[src/rtl/fft_bitrev_framer.sv]
// Double-banked frame buffer: captures natural-order complex samples and
// replays each completed frame in bit-reversed order for an FFT stage.
module fft_bitrev_framer #(
  parameter int DATA_W   = 16,
  parameter int LOG2_LEN = 4
) (
  input  logic                     clk,
  input  logic                     rst,
  input  logic                     in_valid,
  output logic                     in_ready,
  input  logic signed [DATA_W-1:0] in_real,
  input  logic signed [DATA_W-1:0] in_imag,
  output logic                     out_valid,
  input  logic                     out_ready,
  output logic signed [DATA_W-1:0] out_real,
  output logic signed [DATA_W-1:0] out_imag,
  output logic                     out_first,
  output logic                     out_last,
  output logic [7:0]               frame_cnt
);

  localparam int FRAME_LEN = 2 ** LOG2_LEN;
  localparam int SW        = 2 * DATA_W;

  typedef logic [LOG2_LEN-1:0] idx_t;

  localparam idx_t LAST = idx_t'(FRAME_LEN - 1);

  logic       wr_bank_q, wr_bank_d;
  logic       rd_bank_q, rd_bank_d;
  idx_t       wr_idx_q, wr_idx_d;
  idx_t       rd_idx_q, rd_idx_d;
  logic [1:0] full_q, full_d;
  logic [7:0] frame_cnt_q, frame_cnt_d;

  logic [SW-1:0] mem_q [2][FRAME_LEN];

  logic          valid;
  logic          in_fire;
  logic          out_fire;
  logic          wr_wrap;
  logic          rd_wrap;
  idx_t          rd_addr;
  logic [SW-1:0] rd_word;

  function automatic idx_t bitrev(input idx_t i);
    idx_t r;
    for (int b = 0; b < LOG2_LEN; b++) begin
      r[b] = i[LOG2_LEN-1-b];
    end
    return r;
  endfunction

  // Handshake qualifiers; reset masks both sides immediately.
  always_comb begin
    valid    = full_q[rd_bank_q] && !rst;
    in_ready = !full_q[wr_bank_q] && !rst;
    in_fire  = in_valid && in_ready;
    out_fire = valid && out_ready;
    wr_wrap  = in_fire && (wr_idx_q == LAST);
    rd_wrap  = out_fire && (rd_idx_q == LAST);
    rd_addr  = bitrev(rd_idx_q);
    rd_word  = mem_q[rd_bank_q][rd_addr];
  end

  always_comb begin
    out_valid = valid;
    out_first = valid && (rd_idx_q == '0);
    out_last  = valid && (rd_idx_q == LAST);
    out_real  = valid ? rd_word[SW-1 -: DATA_W] : '0;
    out_imag  = valid ? rd_word[DATA_W-1:0] : '0;
    frame_cnt = frame_cnt_q;
  end

  always_comb begin
    wr_bank_d   = wr_bank_q;
    wr_idx_d    = wr_idx_q;
    rd_bank_d   = rd_bank_q;
    rd_idx_d    = rd_idx_q;
    full_d      = full_q;
    frame_cnt_d = frame_cnt_q;
    if (in_fire) begin
      wr_idx_d = wr_idx_q + 1'b1;
    end
    if (wr_wrap) begin
      full_d[wr_bank_q] = 1'b1;
      wr_bank_d         = !wr_bank_q;
      wr_idx_d          = '0;
    end
    if (out_fire) begin
      rd_idx_d = rd_idx_q + 1'b1;
    end
    // The draining bank is full, the filling one is not: never the same bank.
    if (rd_wrap) begin
      full_d[rd_bank_q] = 1'b0;
      rd_bank_d         = !rd_bank_q;
      rd_idx_d          = '0;
      frame_cnt_d       = frame_cnt_q + 8'd1;
    end
  end

  always_ff @(posedge clk) begin
    if (rst) begin
      wr_bank_q   <= 1'b0;
      wr_idx_q    <= '0;
      rd_bank_q   <= 1'b0;
      rd_idx_q    <= '0;
      full_q      <= '0;
      frame_cnt_q <= '0;
    end else begin
      wr_bank_q   <= wr_bank_d;
      wr_idx_q    <= wr_idx_d;
      rd_bank_q   <= rd_bank_d;
      rd_idx_q    <= rd_idx_d;
      full_q      <= full_d;
      frame_cnt_q <= frame_cnt_d;
    end
  end

  always_ff @(posedge clk) begin
    if (in_fire) begin
      mem_q[wr_bank_q][wr_idx_q] <= {in_real, in_imag};
    end
  end

endmodule

[config.mk]
export PLATFORM = asap7
export DESIGN_NAME = fft_bitrev_framer
export DESIGN_NICKNAME = d
export VERILOG_FILES = /design/src/rtl/fft_bitrev_framer.sv
export SDC_FILE = /design/constraint.sdc
export NUM_CORES = 1
export LEC_CHECK = 0
export BUFFER_PORTS_ARGS = -buffer_cell BUFx2_ASAP7_75t_R
export CORE_AREA = 1 1 50.5 50.7
export CORNER = BC
export DETAILED_ROUTE_END_ITERATION = 10
export DIE_AREA = 0 0 51.5 51.7
export HOLD_SLACK_MARGIN = 8.0
export MAX_ROUTING_LAYER = M5
export PLACE_DENSITY_LB_ADDON = 0.2
export SYNTH_ARGS = -nofsm -noshare
export SYNTH_HDL_FRONTEND = slang
export SYNTH_SLANG_ARGS = --single-unit
[constraint.sdc]
# times in ps, capacitances in fF
create_clock -name clk -period 290 [get_ports clk]
set_input_delay 0 -clock clk [delete_from_list [all_inputs] [get_ports clk]]
set_output_delay 0 -clock clk [all_outputs]
set_load 1 [all_outputs]
[asap7_excerpts/config.mk]
# Some lines of asap7/config.mk
# The design's config.mk overrides what is set with ?=.
export DONT_USE_CELLS          = *x1p*_ASAP7* *xp*_ASAP7*
export DONT_USE_CELLS          += SDF* ICG*
export MIN_ROUTING_LAYER       ?= M2
export MIN_CLK_ROUTING_LAYER   ?= M4
export MAX_ROUTING_LAYER       ?= M7
[asap7_excerpts/tech.lef]
# Some lines of asap7/lef/asap7_tech_1x_201209.lef
LAYER M2
  TYPE ROUTING ;
  DIRECTION HORIZONTAL ;
  WIDTH 0.018 ;
  PITCH 0.045 0.036 ;
END M2
LAYER M3
  TYPE ROUTING ;
  DIRECTION VERTICAL ;
  PITCH 0.036 ;
  WIDTH 0.018 ;
END M3
LAYER M4
  TYPE ROUTING ;
  DIRECTION HORIZONTAL ;
  PITCH 0.048 ;
  WIDTH 0.024 ;
END M4
LAYER M5
  TYPE ROUTING ;
  DIRECTION VERTICAL ;
  PITCH 0.048 ;
  WIDTH 0.024 ;
END M5
LAYER M6
  TYPE ROUTING ;
  DIRECTION HORIZONTAL ;
  PITCH 0.064 ;
  WIDTH 0.032 ;
END M6
LAYER M7
  TYPE ROUTING ;
  DIRECTION VERTICAL ;
  PITCH 0.064 ;
  WIDTH 0.032 ;
  TYPE ROUTING ;
  DIRECTION VERTICAL ;
END M7
# Some lines of asap7/lef/asap7sc7p5t_28_R_1x_220121a.lef
SITE asap7sc7p5t
  CLASS CORE ;
  SIZE 0.054 BY 0.270 ;
END asap7sc7p5t
[asap7_excerpts/setRC.tcl]
# Some lines of asap7/setRC.tcl
# kohm/um and fF/um, for estimates until the routed wires are extracted.
set_layer_rc -layer M2 -resistance 4.62311E-02 -capacitance 1.84542E-01
set_layer_rc -layer M3 -resistance 3.63251E-02 -capacitance 1.53955E-01
set_layer_rc -layer M4 -resistance 2.03083E-02 -capacitance 1.89434E-01
set_layer_rc -layer M5 -resistance 1.93005E-02 -capacitance 1.71593E-01
set_layer_rc -layer M6 -resistance 1.18619E-02 -capacitance 1.76146E-01
set_layer_rc -layer M7 -resistance 1.25311E-02 -capacitance 1.47030E-01
set_wire_rc -signal -resistance 3.23151E-02 -capacitance 1.73323E-01
set_wire_rc -clock -resistance 5.13971E-02 -capacitance 1.44549E-01
[asap7_excerpts/cells.lib]
/* An excerpt, not the whole library; the values are those that the flow read. It holds, for a
   selection of cell families, the type with the most instances after synthesis of run 1. Some cells
   of the worst setup path after synthesis of run 1 are included. Delay tables are given for some
   arcs of that path, cut to the rows and columns near its slews and loads. Of an arc's conditions,
   only those that set its delay on the path are kept. Units and nominal conditions, the same in
   each file, are given once. Other cells, attributes and tables are omitted. */
/* asap7/lib/NLDM/asap7sc7p5t_AO_RVT_FF_nldm_211120.lib.gz */
library (asap7sc7p5t_AO_RVT_FF_nldm_211120) {
  delay_model : table_lookup;
  capacitive_load_unit (1,ff);
  leakage_power_unit : "1pW";
  time_unit : "1ps";
  voltage_unit : "1V";
  nom_temperature : 0;
  nom_voltage : 0.77;
  operating_conditions (PVT_0P77V_0C) {
    process : 1;
    temperature : 0;
    voltage : 0.77;
  }
  cell (AO21x1_ASAP7_75t_R) {
    area : 0.08748;
    leakage_power () {
      value : 82.0151;
    }
    pin (Y) {
      direction : output;
      function : "(A1 * A2) + (B)";
    }
    pin (A1) {
      direction : input;
      capacitance : 0.620008;
      rise_capacitance : 0.620008;
      fall_capacitance : 0.611597;
    }
    pin (A2) {
      direction : input;
      capacitance : 0.634173;
      rise_capacitance : 0.634173;
      fall_capacitance : 0.634001;
    }
    pin (B) {
      direction : input;
      capacitance : 0.634463;
      rise_capacitance : 0.626818;
      fall_capacitance : 0.634463;
    }
  }
}
/* asap7/lib/NLDM/asap7sc7p5t_INVBUF_RVT_FF_nldm_220122.lib.gz */
library (asap7sc7p5t_INVBUF_RVT_FF_nldm_211120) {
  lu_table_template (delay_template_7x7_x1) {
    variable_1 : input_net_transition;
    variable_2 : total_output_net_capacitance;
  }
  cell (BUFx3_ASAP7_75t_R) {
    area : 0.08748;
    pin (Y) {
      direction : output;
      function : "A";
      timing () {
        related_pin : "A";
        timing_sense : positive_unate;
        timing_type : combinational;
        cell_fall (delay_template_7x7_x1) {
          index_1 ("10, 20, 40");
          index_2 ("2.88, 5.76, 11.52, 23.04");
          values ( \
            "15.4008, 18.1104, 22.91, 31.9999", \
            "18.4813, 21.196, 26.0084, 35.091", \
            "23.1935, 26.0286, 30.9357, 40.0614" \
          );
        }
      }
    }
    pin (A) {
      direction : input;
      capacitance : 0.693513;
      rise_capacitance : 0.693366;
      fall_capacitance : 0.693513;
    }
  }
  cell (INVx1_ASAP7_75t_R) {
    area : 0.04374;
    leakage_power () {
      value : 32.6162;
    }
    pin (Y) {
      direction : output;
      function : "!A";
      timing () {
        related_pin : "A";
        timing_sense : negative_unate;
        timing_type : combinational;
        cell_fall (delay_template_7x7_x1) {
          index_1 ("10, 20, 40, 80");
          index_2 ("2.88, 5.76, 11.52");
          values ( \
            "11.3697, 17.9746, 31.2557", \
            "14.3589, 21.2492, 34.4354", \
            "18.6943, 27.2499, 40.9069", \
            "24.021, 35.6269, 53.035" \
          );
        }
      }
    }
    pin (A) {
      direction : input;
      capacitance : 0.683716;
      rise_capacitance : 0.683678;
      fall_capacitance : 0.683716;
    }
  }
}
/* asap7/lib/NLDM/asap7sc7p5t_OA_RVT_FF_nldm_211120.lib.gz */
library (asap7sc7p5t_OA_RVT_FF_nldm_211120) {
  lu_table_template (delay_template_7x7_x1) {
    variable_1 : input_net_transition;
    variable_2 : total_output_net_capacitance;
  }
  cell (OA21x2_ASAP7_75t_R) {
    area : 0.10206;
    pin (Y) {
      direction : output;
      function : "(A1 * B) + (A2 * B)";
      timing () {
        related_pin : "B";
        timing_sense : positive_unate;
        timing_type : combinational;
        when : "(A1 * !A2)";
        cell_rise (delay_template_7x7_x1) {
          index_1 ("10, 20, 40");
          index_2 ("1.44, 2.88");
          values ( \
            "17.1387, 19.688", \
            "18.9316, 21.4773", \
            "21.713, 24.3251" \
          );
        }
      }
    }
    pin (A1) {
      direction : input;
      capacitance : 0.618357;
      rise_capacitance : 0.61012;
      fall_capacitance : 0.618357;
    }
    pin (A2) {
      direction : input;
      capacitance : 0.64849;
      rise_capacitance : 0.64849;
      fall_capacitance : 0.648421;
    }
    pin (B) {
      direction : input;
      capacitance : 0.636321;
      rise_capacitance : 0.636321;
      fall_capacitance : 0.629252;
    }
  }
}
/* asap7/lib/NLDM/asap7sc7p5t_SIMPLE_RVT_FF_nldm_211120.lib.gz */
library (asap7sc7p5t_SIMPLE_RVT_FF_nldm_250407) {
  lu_table_template (delay_template_7x7) {
    variable_1 : input_net_transition;
    variable_2 : total_output_net_capacitance;
  }
  cell (AND3x1_ASAP7_75t_R) {
    area : 0.08748;
    cell_leakage_power : 64.4823;
    leakage_power () {
      value : 64.4823;
    }
    pin (Y) {
      direction : output;
      function : "(A * B * C)";
    }
    pin (A) {
      direction : input;
      capacitance : 0.653322;
      rise_capacitance : 0.652422;
      fall_capacitance : 0.653322;
    }
    pin (B) {
      direction : input;
      capacitance : 0.612447;
      rise_capacitance : 0.612447;
      fall_capacitance : 0.601276;
    }
    pin (C) {
      direction : input;
      capacitance : 0.645417;
      rise_capacitance : 0.645417;
      fall_capacitance : 0.633478;
    }
  }
  cell (OR5x1_ASAP7_75t_R) {
    area : 0.11664;
    pin (Y) {
      direction : output;
      function : "(A) + (B) + (C) + (D) + (E)";
      timing () {
        related_pin : "E";
        timing_sense : positive_unate;
        timing_type : combinational;
        cell_fall (delay_template_7x7) {
          index_1 ("5, 10");
          index_2 ("0.72, 1.44, 2.88");
          values ( \
            "31.5083, 34.6834, 39.835", \
            "32.3439, 35.5111, 40.6736" \
          );
        }
      }
    }
    pin (A) {
      direction : input;
      capacitance : 0.56734;
      rise_capacitance : 0.56734;
      fall_capacitance : 0.565436;
    }
    pin (B) {
      direction : input;
      capacitance : 0.522478;
      rise_capacitance : 0.511084;
      fall_capacitance : 0.522478;
    }
    pin (C) {
      direction : input;
      capacitance : 0.520474;
      rise_capacitance : 0.508527;
      fall_capacitance : 0.520474;
    }
    pin (D) {
      direction : input;
      capacitance : 0.52088;
      rise_capacitance : 0.508005;
      fall_capacitance : 0.52088;
    }
    pin (E) {
      direction : input;
      capacitance : 0.561649;
      rise_capacitance : 0.547954;
      fall_capacitance : 0.561649;
    }
  }
}
/* asap7/lib/NLDM/asap7sc7p5t_SEQ_RVT_FF_nldm_220123.lib */
library (asap7sc7p5t_SEQ_RVT_FF_nldm_220123) {
  lu_table_template (delay_template_7x7) {
    variable_1 : input_net_transition;
    variable_2 : total_output_net_capacitance;
  }
  cell (DFFHQNx1_ASAP7_75t_R) {
    area : 0.2916;
    leakage_power () {
      value : 150.698;
    }
    pin (QN) {
      direction : output;
      function : "IQN";
      timing () {
        related_pin : "CLK";
        timing_sense : non_unate;
        timing_type : rising_edge;
        cell_rise (delay_template_7x7) {
          index_1 ("5, 10");
          index_2 ("2.88, 5.76");
          values ( \
            "42.5329, 51.6495", \
            "44.0722, 53.2093" \
          );
        }
      }
    }
    pin (CLK) {
      direction : input;
      capacitance : 0.52201;
      rise_capacitance : 0.517449;
      fall_capacitance : 0.52201;
    }
    pin (D) {
      direction : input;
      capacitance : 0.62135;
      rise_capacitance : 0.62135;
      fall_capacitance : 0.619256;
    }
    ff (IQN,IQNN) {
      clocked_on : "CLK";
      next_state : "!D";
    }
  }
}
Yosys cells after proc, flatten, opt, wreduce, memory -nomap -nowiden --
Memory sizes are Yosys's and may differ from the RTL's. A register that Yosys moved wholly into a read port is not among the register bits. Index checks and enable logic that the tools add are counted.
Cells by class: add/sub/neg operators 3, $lt $le $gt $ge 7, equal/unequal tests 2, muxes and demuxes 21, bitwise operators 5, reduce and logical (&&, ||, !) cells 18
Operators by type and width (number):
- $mux W512 | 1
- $bmux W32 S4 | 1
- $demux W32 S4 | 1
- $mux W32 | 3
- $mux W16 | 2
- $logic_and A1 B1 Y1 | 11
- $ge A5 B5 Y1 const B | 2
- $not A4 Y5 | 2
- $mux W1 | 9
- $add A4 B1 Y4 const B | 2
- $add A8 B1 Y8 const B | 1
- $eq A4 B4 Y1 const B | 2
- $lt A5 B1 Y1 const B | 1
- $logic_not A1 Y1 | 4
- $logic_not A4 Y1 | 1
- $lt A1 B2 Y1 const B | 2
- $mux W2 | 2
- $reduce_or A2 Y1 | 2
- $and A2 B2 Y2 | 1
- $demux W1 S1 | 2
- $ge A1 B1 Y1 const B | 2
- $not A2 Y2 | 1
- $or A2 B2 Y2 | 1
Word-level totals: register bits after elaboration 20, RAM bits 1024, output and inout bits 44, memories 1
Memory list:
- mem_q | words 2, width 512, rd ports 1, clocked after Yosys merged registers in 1, wr ports 1, line 36 | logic [SW-1:0] mem_q [2][FRAME_LEN];

Depth between registers and ports, before layout --
Gate-level depths: netlist of run 1.
word-level depth 9, mapped depth 9

Worst setup path after synthesis of run 1 --
Ideal clock, no wire load.
path type reg2reg, start register wr_idx_q[3], end memory mem_q[0][358] (netlist bit), setup time 15.1 ps, data arrival time 205.1 ps, path slack 69.8 ps, cell stages (with the launch flop) 8, buffers on the path 2, path through DFFHQNx1 -> INVx1 -> OR4x1 -> OR5x1 -> BUFx3 -> BUFx3 -> NAND2x1 -> OA21x2
On the way: word-level cells in the longest chain between the ends 6, elaborated cells on any way between the ends 7
Ends and longest elaborated chain:
- from (decl) | line 31 | idx_t wr_idx_q, wr_idx_d;
- from (signal assigned) | line 112 | wr_idx_q <= wr_idx_d;
- $not A4 Y5 (implied by the code) (*) | line 122 | mem_q[wr_bank_q][wr_idx_q] <= {in_real, in_imag};
- $ge A5 B5 Y1 (implied by the code) / $lt A5 B1 Y1 (equally long branches) | line 122
- $logic_and A1 B1 Y1 (implied by the code) | line 122
- $mux W32 (implied by the code) | line 122
- $demux W32 S4 (*) | line 122
- $mux W512 (implied by the code) (*) | line 122
- to (decl) | line 36
Mark *: on every way between the ends. The rest lies on a longest branch, timed or not.

Use of the excerpt's cells after synthesis of run 1 --
Cells by type:
- DFFHQNx1 | number 1045, area 304.722 µm²
- AO21x1 | number 855, area 74.795 µm²
- INVx1 | number 650, area 28.431 µm²
- AND3x1 | number 434, area 37.966 µm²
- OA21x2 | number 315, area 32.149 µm²
- BUFx3 | number 139, area 12.160 µm²
- OR5x1 | number 4, area 0.467 µm²
- other types (30) | number 2415, area 238.806 µm²
- all cells | number 5857, area 729.496 µm²

Cell delays on the worst setup path before layout of run 1 --
Ideal clock, no wire load.
Launch: path type reg2reg, clock arrival at the launching flip-flop 0.0 ps
Arc by arc:
- DFFHQNx1 | pins CLK -> QN, edge in and out rise -> rise, input slew 0.0 ps, fanout 6, load capacitance 4.50 fF, cell delay 46.1 ps, arrival at the output 46.1 ps
- INVx1 | pins A -> Y, edge in and out rise -> fall, input slew 35.0 ps, fanout 10, load capacitance 6.34 fF, cell delay 27.1 ps, arrival at the output 73.2 ps
- OR4x1 | pins A -> Y, edge in and out fall -> fall, input slew 36.9 ps, fanout 1, load capacitance 0.56 fF, cell delay 28.9 ps, arrival at the output 102.1 ps
- OR5x1 | pins E -> Y, edge in and out fall -> fall, input slew 9.6 ps, fanout 1, load capacitance 0.69 fF, cell delay 32.2 ps, arrival at the output 134.3 ps
- BUFx3 | pins A -> Y, edge in and out fall -> fall, input slew 11.2 ps, fanout 10, load capacitance 8.13 fF, cell delay 20.5 ps, arrival at the output 154.8 ps
- BUFx3 | pins A -> Y, edge in and out fall -> fall, input slew 16.6 ps, fanout 10, load capacitance 10.81 fF, cell delay 24.4 ps, arrival at the output 179.1 ps
- NAND2x1 | pins B -> Y, edge in and out fall -> rise, input slew 20.9 ps, fanout 1, load capacitance 0.64 fF, cell delay 9.9 ps, arrival at the output 189.0 ps
- OA21x2 | pins B -> Y, edge in and out rise -> rise, input slew 12.5 ps, fanout 1, load capacitance 0.62 fF, cell delay 16.1 ps, arrival at the output 205.1 ps
End of the path: data arrival time 205.1 ps, required time 274.9 ps, path slack 69.8 ps

==> impl_metrics.env, run 1 <==
export IMPL_top_usage_layer="M2"
export IMPL_cp_slowest_stage_delay_ps=54
export IMPL_grtUsagem3=0.193
export IMPL_synth_area_sq_um=729
export IMPL_worstSetupPathType="flop to primary output"
export IMPL_crit_fanout=36
export IMPL_track_usage=0.127
export IMPL_gp_congestion=0.611
export IMPL_grt_max_degree=71
export IMPL_p_per_area_mw_per_mm2=15200
export IMPL_path_cells="BUFx12f -> CKINVDCx6p67 -> BUFx6f -> AO21x1 -> AOI221x1 -> AO221x1 -> OA21x2 -> BUFx3"
export IMPL_viasPerCell=8.36
export IMPL_clk_pin_slew_ps=16
export IMPL_synthCells=5857
export IMPL_layout_setup_ws_ps=-54.7
export IMPL_cts_root_buf="BUFx16f"
export IMPL_min_period_over_period=1.19
export IMPL_ant_nets=0
export IMPL_required_ps=290
export IMPL_numCtsBuffers=57
export IMPL_violations="negative setup slack"
export IMPL_ys_types=37
export IMPL_start_util=0.298
export IMPL_drc=0
export IMPL_ys_flop_type="DFFHQNx1"
export IMPL_use_m4=0.0217
export IMPL_io_pin_count=80
export IMPL_wl_per_cell_um=3.59
export IMPL_yosysWarnings=1
export IMPL_cp_end_kind="primary output"
export IMPL_grt_pass1_wl_um=31200
export IMPL_dp_cells=6051
export IMPL_finalMaxSlewViolations=0
export IMPL_grt_pass1_vias=44501
export IMPL_timing_fmax_mhz=2900
export IMPL_overflow=0
export IMPL_syn_num_nets=5893
export IMPL_power_w=0.0119
export IMPL_max_slew_margin=0.433
export IMPL_coreArea_sq_mm=0.00244
export IMPL_diodes=0
export IMPL_place_ws_ps=27.6
export IMPL_status="complete, but fails checks"
export IMPL_tightest_slew_ps=182
export IMPL_drive_gt1_frac=0.314
export IMPL_cp_start_kind="flop"
export IMPL_clock_latency_ps=81
export IMPL_dp_hpwl_um=13400
export IMPL_nets=5919
export IMPL_p_leak_nw=585
export IMPL_fin_skew_ps=11.7
export IMPL_ys_seq_area_frac=0.418
export IMPL_min_period_ps=345
export IMPL_totalNegativeSetupSlack_ps=-1602
export IMPL_slowest_stage="DFFHQNx3"
export IMPL_crit_arrival_ps=345
export IMPL_netlist_area_leader_share=0.418
export IMPL_area_growth_syn_to_layout_pct=7.15
export IMPL_worst_ir_drop_vdd_mv=7.61
export IMPL_vias=53387
export IMPL_fin_util=0.320
export IMPL_max_cap_violations=0
export IMPL_dr_pass1_iters=4
export IMPL_clk_path_buf_depth=3
export IMPL_synth_commonest_cells="DFFHQNx1 (1045), AO21x1 (855), INVx1 (650), AND3x1 (434), NAND2x1 (421)"
export IMPL_cts_num_sinks=1045
export IMPL_synth_most_common_cell="DFFHQNx1"
export IMPL_fp_row_count=183
export IMPL_drt_iter0_drc=1298
export IMPL_htree_levels=2
export IMPL_grt_setup_unrepaired="yes"
export IMPL_wl_um=22900
export IMPL_fin_cells=6384
export IMPL_hp_class="input port to flop"
export IMPL_dieHeight_um=51.7
export IMPL_syn_avg_cell_area_sq_um=0.125
export IMPL_ys_top_cells_by_area="DFFHQNx1 (42%), AO21x1 (10%), AND3x1 (5.2%)"
export IMPL_ys_seq_elements=1045
export IMPL_die_w_um=51.5
export IMPL_grtUsagem2=0.251
export IMPL_synth_top_area_cell="DFFHQNx1"
export IMPL_dieArea_sq_mm=0.00266
export IMPL_io_buffers=79
export IMPL_setup_violations=32
export IMPL_ys_async_sr_fraction=0
export IMPL_final_hold_viol_count=0
export IMPL_cts_tree="built"
worst max-delay path, delay by kind of cell, from the launching register on:
family	cells	cell delay, ps
buffers and inverters	4	76
AOI/OAI and AO/OA	4	92
DFF	1	54
routing by layer:
metal	routed length (um)	up-vias
M1	-	19563
M2	10100	30913
M3	10600	2720
M4	1870	191
M5	306	0
M6	0	0
M7	0	-
power breakdown:
group	leakage [nW]	switching, W	internal, W
combinational	401	0.000446	0.000489
clock	30.8	0.00207	0.00305
sequential	153	0.000116	0.00571
total	585	0.00263	0.00925
placed cells by master (no fill, tap or decap), drive strengths merged:
master / n
AO21: 1106
DFFHQN: 1045
INV: 663
BUF: 643
AND3: 434
NAND2: 422
NOR2: 356
OA21: 315
OA211: 308
AND2: 223
OR3: 134
AOI22: 62
AOI21: 36
AOI221: 34
OR2: 30
OA31: 19
AO32: 19
OAI21: 17
AO221: 16
AO33: 12
AND5: 12
XNOR2: 7
OR5: 4
OR4: 3
AND4: 2
NOR3: 2
AO211: 1
CKINVDC: 1
sequential cells by signal, indices dropped and copies added, names as in the netlist, named ones only:
signal     flops
mem_q       1024
rd_idx_q       4
wr_idx_q       4
wr_bank_q      1
frame_cnt      8
full_q         2
rd_bank_q      1
path summary, 6_finish.rpt:
| check | start | end | slack, ps | cells past startpoint |
|---|---|---|---|---|
| worst max-delay path | flop | out_real[2] | -55 | 8 |
| worst min-delay path | in_imag[1] | mem_q[1][321] | 22 | 5 |
| worst max register to register | wr_bank_q | mem_q[0][324] | 4 | 6 |
| worst min register to register | mem_q[0][382] | mem_q[0][382] | 45 | 2 |
final cells by class:
cell class                 instances  area (sq um)
fill                           11045          1660
multi-input combinational       3574           348
sequential                      1045           305
timing repair buffer             551          55.5
clock buffer                      92          29.7
inverter                         654          29.1
tap                              458          13.4
clock inverter                    10         0.933
repair_timing:
| item | in CTS | in global routing |
|---|---|---|
| hold endpoints to repair | 1045 | 0 |
| setup endpoints to repair | 33 | 33 |
| setup buffers | 5 | 11 |
| gates cloned | 13 | 10 |
| pin swaps | 16 | 35 |
| hold buffers | 192 | 0 |
| gates resized for setup | 96 | 50 |
metrics by stage:
step | area, sq um | hold slack, ps
finish | 782 | 21.6
global route | 782 | 17.9
CTS | 777 | 8.71
global placement | 727 | 24.5
detailed placement | 727 | 24.8
floorplan | 729 | 10.0
logic make-up (layout without fill, tap and decap cells):
kind of cell    Yosys count  count (layout)  synth area share
compound gates         1945            1945             0.276
xor+xnor                  7               7           0.00154
buf+inv                1238            1307             0.107
flops                  1045            1045             0.418
simple gates           1622            1622             0.197
No activity file was read; power rests on OpenSTA's default activity.
==> inputs of run 2 (changes only) <==
--- a/config.mk
+++ b/config.mk
@@ -8,6 +8,7 @@
 export BUFFER_PORTS_ARGS = -buffer_cell BUFx2_ASAP7_75t_R
 export CORE_AREA = 1 1 50.5 50.7
 export CORNER = BC
+export CTS_BUF_LIST = BUFx16f_ASAP7_75t_R
 export DETAILED_ROUTE_END_ITERATION = 10
 export DIE_AREA = 0 0 51.5 51.7
 export HOLD_SLACK_MARGIN = 8.0
@@ -16,3 +17,4 @@
 export SYNTH_ARGS = -nofsm -noshare
 export SYNTH_HDL_FRONTEND = slang
 export SYNTH_SLANG_ARGS = --single-unit
+export TNS_END_PERCENT = 30
==> run 2 against run 1 <==
Against the previous run: highest routed layer unchanged; the flow still finishes with violations (negative setup slack); clock power is 23% lower; combinational power is 0.5% lower; critical path type unchanged; largest cell class unchanged; clock-buffer cell count down 34; non-clock buffer count down 17; register-to-register slack hardly changed.
==> impl_metrics.env, run 2 (same netlist as run 1, synthesis figures left out) <==
export IMPL_r2r_end="mem_q[0][348]"
export IMPL_timing_fmax_mhz=2950
export IMPL_worstSetupPathType="flop to primary output"
export IMPL_wl_per_cell_um=3.62
export IMPL_fin_util=0.315
export IMPL_violations="negative setup slack"
export IMPL_drc=0
export IMPL_hp_class="input port to flop"
export IMPL_overflow=0
export IMPL_reg2reg_slack_ps=3
export IMPL_ant_nets=0
export IMPL_finalMaxSlewViolations=0
export IMPL_cts_tree="built"
export IMPL_r2r_start="wr_bank_q"
export IMPL_gp_congestion=0.611
export IMPL_fin_skew_ps=9.72
export IMPL_max_slew_margin=0.462
export IMPL_crit_path_end="out_real[15]"
export IMPL_status="complete, but fails checks"
export IMPL_cts_root_buf="BUFx16f"
export IMPL_layout_setup_ws_ps=-48.7
export IMPL_track_usage=0.128
export IMPL_intPower_w=0.00808
export IMPL_dp_cells=6051
export IMPL_clock_latency_ps=76
export IMPL_final_hold_viol_count=0
export IMPL_coreArea_sq_mm=0.00244
export IMPL_cp_start_kind="flop"
export IMPL_final_common_cell="DFFHQNx1"
export IMPL_p_leak_nw=572
export IMPL_vias=53464
export IMPL_top_usage_layer="M2"
export IMPL_cts_num_sinks=1045
export IMPL_start_util=0.298
export IMPL_final_cell_area_sq_um=770
export IMPL_clk_path_buf_depth=3
export IMPL_nets=5902
export IMPL_crit_fanout=36
export IMPL_dpl_cell_area_sq_um=727
export IMPL_p_clk_frac=0.369
export IMPL_tightest_slew_ps=172
export IMPL_pwr_share_seq=0.544
export IMPL_largest_register="mem_q"
export IMPL_final_cell_mix="DFFHQNx1 (1041), AO21x1 (855), INVx1 (655)"
export IMPL_htree_levels=2
export IMPL_combPwrFrac=0.087
export IMPL_dr_pass1_iters=5
export IMPL_fin_cells=6367
export IMPL_crit_arrival_ps=339
export IMPL_cp_end_kind="primary output"
export IMPL_dieHeight_um=51.7
export IMPL_grt_pass1_wl_um=31400
export IMPL_dieArea_sq_mm=0.00266
export IMPL_diodes=0
export IMPL_max_cap_violations=0
export IMPL_numCtsBuffers=57
export IMPL_min_period_ps=339
export IMPL_io_buffers=79
export IMPL_drt_iter0_drc=1349
export IMPL_worst_ir_drop_vdd_mv=7.34
export IMPL_grt_setup_unrepaired="yes"
export IMPL_power_w=0.0107
export IMPL_p_sw_frac=0.246
export IMPL_drive_gt1_frac=0.310
export IMPL_p_per_area_mw_per_mm2=13900
export IMPL_reg2regPathDepth=6
export IMPL_required_ps=290
export IMPL_worstHoldPathCells=7
export IMPL_die_w_um=51.5
export IMPL_area_growth_syn_to_layout_pct=5.60
export IMPL_dp_hpwl_um=13400
export IMPL_wl_um=23000
export IMPL_net_switching_power_w=0.00263
export IMPL_grtUsagem3=0.194
export IMPL_viasPerCell=8.40
export IMPL_io_pin_count=80
export IMPL_grtUsagem2=0.253
export IMPL_largest_reg_flops=1024
export IMPL_grt_max_degree=71
export IMPL_fp_row_count=183
export IMPL_min_period_over_period=1.17
export IMPL_hold_ws_ps=17.6
export IMPL_setup_violations=32
export IMPL_grt_pass1_vias=44523
export IMPL_use_m4=0.0235
export IMPL_clk_pin_slew_ps=16
## run 2: area by class of cell
cell class	count	area (sq um)
inverter	654	29.1
clock inverter	44	2.76
tap	458	13.4
timing repair buffer	534	54.0
multi-input combinational	3574	348
clock buffer	58	18.6
fill	11072	1670
sequential	1045	305
## run 2: power by group through the flow
stage                     sequential (W)  clock, W  combinational, W
after floorplan                  0.00600         0          0.000763
after global placement           0.00602         0          0.000859
after detailed placement         0.00601         0          0.000858
after CTS                        0.00583   0.00399          0.000926
after global routing             0.00583   0.00414          0.000969
final                            0.00583   0.00396          0.000931
## run 2: worst min-delay path by stage
stage	startpoint	end	slack, ps
4_1_cts	in_imag[4]	mem_q[1][324]	8
6_report	in_real[15]	mem_q[1][63]	18
3_3_place_gp	rst	frame_cnt[1]	24
5_1_grt	in_real[5]	mem_q[1][21]	15
3_5_place_dp	rst	frame_cnt[1]	25
2_1_floorplan	rst	frame_cnt[1]	10
## run 2: repair_timing
item / CTS / global route
hold buffers: 180 / 0
pin swaps: 16 / 42
setup endpoints to repair: 33 / 32
gates cloned: 13 / 9
endpoints found under the hold margin: 1044 / 0
setup buffers: 5 / 7
resized for setup: 96 / 37
## run 2: through the flow
step                      worst slack [ps]  TNS [ps]
after floorplan                       69.8         0
after global placement                28.2         0
after detailed placement              27.6         0
after CTS                            -50.1     -1463
after global routing                 -64.6     -1743
final                                -48.7     -1385
## run 2: layer usage
metal | vias up | routed length [um]
M1 | 19529 | -
M5 | 0 | 312
M6 | 0 | 0
M3 | 2850 | 10700
M7 | - | 0
M2 | 30872 | 10100
M4 | 213 | 2000
## run 2: worst max-delay path, cell delays in order, from the launching register on
cell	delay, ps
DFFHQNx3	54
BUFx12f	20
CKINVDCx6p67	20
BUFx6f	27
AO21x1	20
AOI221x1	14
AO32x1	35
OA31x2	26
BUFx2	17
==> inputs of run 3 (changes only) <==
--- a/config.mk
+++ b/config.mk
@@ -13,7 +13,7 @@
 export DIE_AREA = 0 0 51.5 51.7
 export HOLD_SLACK_MARGIN = 8.0
 export MAX_ROUTING_LAYER = M5
-export PLACE_DENSITY_LB_ADDON = 0.2
+export PLACE_DENSITY = 0.48
 export SYNTH_ARGS = -nofsm -noshare
 export SYNTH_HDL_FRONTEND = slang
 export SYNTH_SLANG_ARGS = --single-unit
==> run 3 against run 2 <==
Against the previous run: the flow still finishes with violations (negative setup slack); worst setup slack lost 14 ps; cell count rose by 0.75%; largest cell class unchanged; flip-flop and latch count unchanged; clock skew increased by 2.7 ps.
==> impl_metrics.env, run 3 (same netlist as run 1, synthesis figures left out) <==
export IMPL_io_buffers=79
export IMPL_hold_path_endpoint="mem_q[0][288]"
export IMPL_track_usage=0.126
export IMPL_final_common_cell="DFFHQNx1"
export IMPL_status="complete, but fails checks"
export IMPL_cts_tree="built"
export IMPL_dr_pass1_iters=6
export IMPL_wl_m3_um=10600
export IMPL_layout_setup_ws_ps=-62.7
export IMPL_final_cell_area_sq_um=781
export IMPL_cp_start_kind="flop"
export IMPL_worstHoldPathCells=6
export IMPL_worstSetupPathType="flop to primary output"
export IMPL_violations="negative setup slack"
export IMPL_dp_hpwl_um=13100
export IMPL_area_growth_syn_to_layout_pct=7.02
export IMPL_ant_nets=0
export IMPL_tightest_slew_ps=211
export IMPL_drive_gt1_frac=0.316
export IMPL_dpl_cell_area_sq_um=727
export IMPL_reg2reg_slack_ps=17
export IMPL_vias=53463
export IMPL_grt_setup_unrepaired="yes"
export IMPL_hold_ws_ps=22.9
export IMPL_grt_pass1_wl_um=31000
export IMPL_cp_end_kind="primary output"
export IMPL_critPathTopFamily="buffers and inverters"
export IMPL_crit_arrival_ps=353
export IMPL_r2r_start="wr_bank_q"
export IMPL_p_per_area_mw_per_mm2=14100
export IMPL_crit_buf_inv=3
export IMPL_final_cell_mix="DFFHQNx1 (1042), AO21x1 (855), INVx1 (659)"
export IMPL_drc=0
export IMPL_max_cap_violations=0
export IMPL_cts_root_buf="BUFx16f"
export IMPL_min_period_over_period=1.22
export IMPL_io_pin_count=80
export IMPL_finalMaxSlewViolations=0
export IMPL_nets=5945
export IMPL_hp_start="in_imag[0]"
export IMPL_wl_m4_um=1820
export IMPL_die_w_um=51.5
export IMPL_largest_reg_flops=1024
export IMPL_fin_skew_ps=12.4
export IMPL_dieArea_sq_mm=0.00266
export IMPL_slowest_stage="DFFHQNx3"
export IMPL_drt_iter0_drc=1326
export IMPL_grt_pass1_vias=44983
export IMPL_clk_path_buf_depth=3
export IMPL_coreArea_sq_mm=0.00244
export IMPL_start_util=0.298
export IMPL_setup_violations=32
export IMPL_worst_ir_drop_vdd_mv=8.48
export IMPL_cts_num_sinks=1045
export IMPL_fp_row_count=183
export IMPL_dieHeight_um=51.7
export IMPL_drt_m2_wl_um=9930
export IMPL_required_ps=290
export IMPL_crit_fanout=48
export IMPL_clk_pin_slew_ps=14
export IMPL_overflow=0
export IMPL_place_ws_ps=34.2
export IMPL_seqCellArea_sq_um=305
export IMPL_clock_latency_ps=82
export IMPL_numCtsBuffers=58
export IMPL_diodes=0
export IMPL_max_slew_margin=0.341
export IMPL_cp_slowest_stage_delay_ps=52
export IMPL_p_leak_nw=587
export IMPL_timing_fmax_mhz=2840
export IMPL_hp_class="input port to flop"
export IMPL_largest_register="mem_q"
export IMPL_multi_input_area_sq_um=348
export IMPL_reg2regPathDepth=9
export IMPL_htree_levels=2
export IMPL_fillers=11086
export IMPL_final_hold_viol_count=0
export IMPL_wl_um=22600
export IMPL_r2r_end="mem_q[1][460]"
export IMPL_wl_per_cell_um=3.53
export IMPL_path_cells="BUFx6f -> BUFx16f -> AND2x4 -> AO21x1 -> AOI22x1 -> AND3x1 -> OA31x2 -> BUFx2"
export IMPL_gp_congestion=0.613
export IMPL_grt_max_degree=58
export IMPL_min_period_ps=353
export IMPL_viasPerCell=8.33
## run 3: cell types whose count changed in the layout (fill, tap and decap cells not counted), sizes merged
cell | before | now
BUF | 592 | 638
CKINVDC | 1 | 5
INV | 697 | 695
## run 3: layout make-up
cell class / instances / area share
clock buffers: 64 / 0.0263
clock inverters: 44 / 0.00512
inverters: 654 / 0.0374
multi-input cells: 3574 / 0.446
flip-flops and latches: 1045 / 0.390
well taps: 458 / 0.0171
repair buffers: 574 / 0.0775
repair inverters: 2 / 0.000336
## run 3: worst max path at each step
stage	slack (ps)	depth (start not counted)	end
finish	-63	8	out_real[4]
global route	-76	8	out_real[4]
CTS	-58	9	out_imag[4]
detailed placement	34	9	out_imag[8]
global placement	34	9	out_imag[8]
floorplan	70	7	mem_q[0][358]
## run 3: per-layer routing
| layer | part of all wire | track usage | vias to the layer above |
|---|---|---|---|
| M7 | 0 | - | - |
| M6 | 0 | - | 0 |
| M5 | 0.013 | 0.0107 | 0 |
| M4 | 0.080 | 0.0208 | 198 |
| M3 | 0.47 | 0.191 | 2653 |
| M2 | 0.44 | 0.248 | 30992 |
| M1 | - | - | 19620 |
## run 3: what timing repair did
action	4_1_cts	5_1_grt
resized for setup	113	57
setup buffers	9	25
hold endpoints to repair	1045	0
cloned	13	16
hold buffers	195	0
pin swaps	47	37
setup endpoints to repair	33	33
## run 3: power by group
part / switching, W / total, W / internal, W
combinational: 0.000439 / 0.000929 / 0.000489
sequential: 0.000115 / 0.00583 / 0.00571
clock: 0.00215 / 0.00424 / 0.00210
## run 3: tightest hold or removal path: cells and delay by family
family	cells	cell delay [ps]
buffers and inverters	5	84
AOI/OAI and AO/OA	1	29
## run 3: metrics by stage
step                      TNS [ps]  utilization  cells  total power (W)
after global routing         -2002        0.319   6415           0.0112
after floorplan                  0            -   5857          0.00677
final                        -1556        0.319   6415           0.0110
after detailed placement         0        0.298   6049          0.00687
after global placement           0        0.298   6049          0.00687
after CTS                    -1758        0.317   6374           0.0110
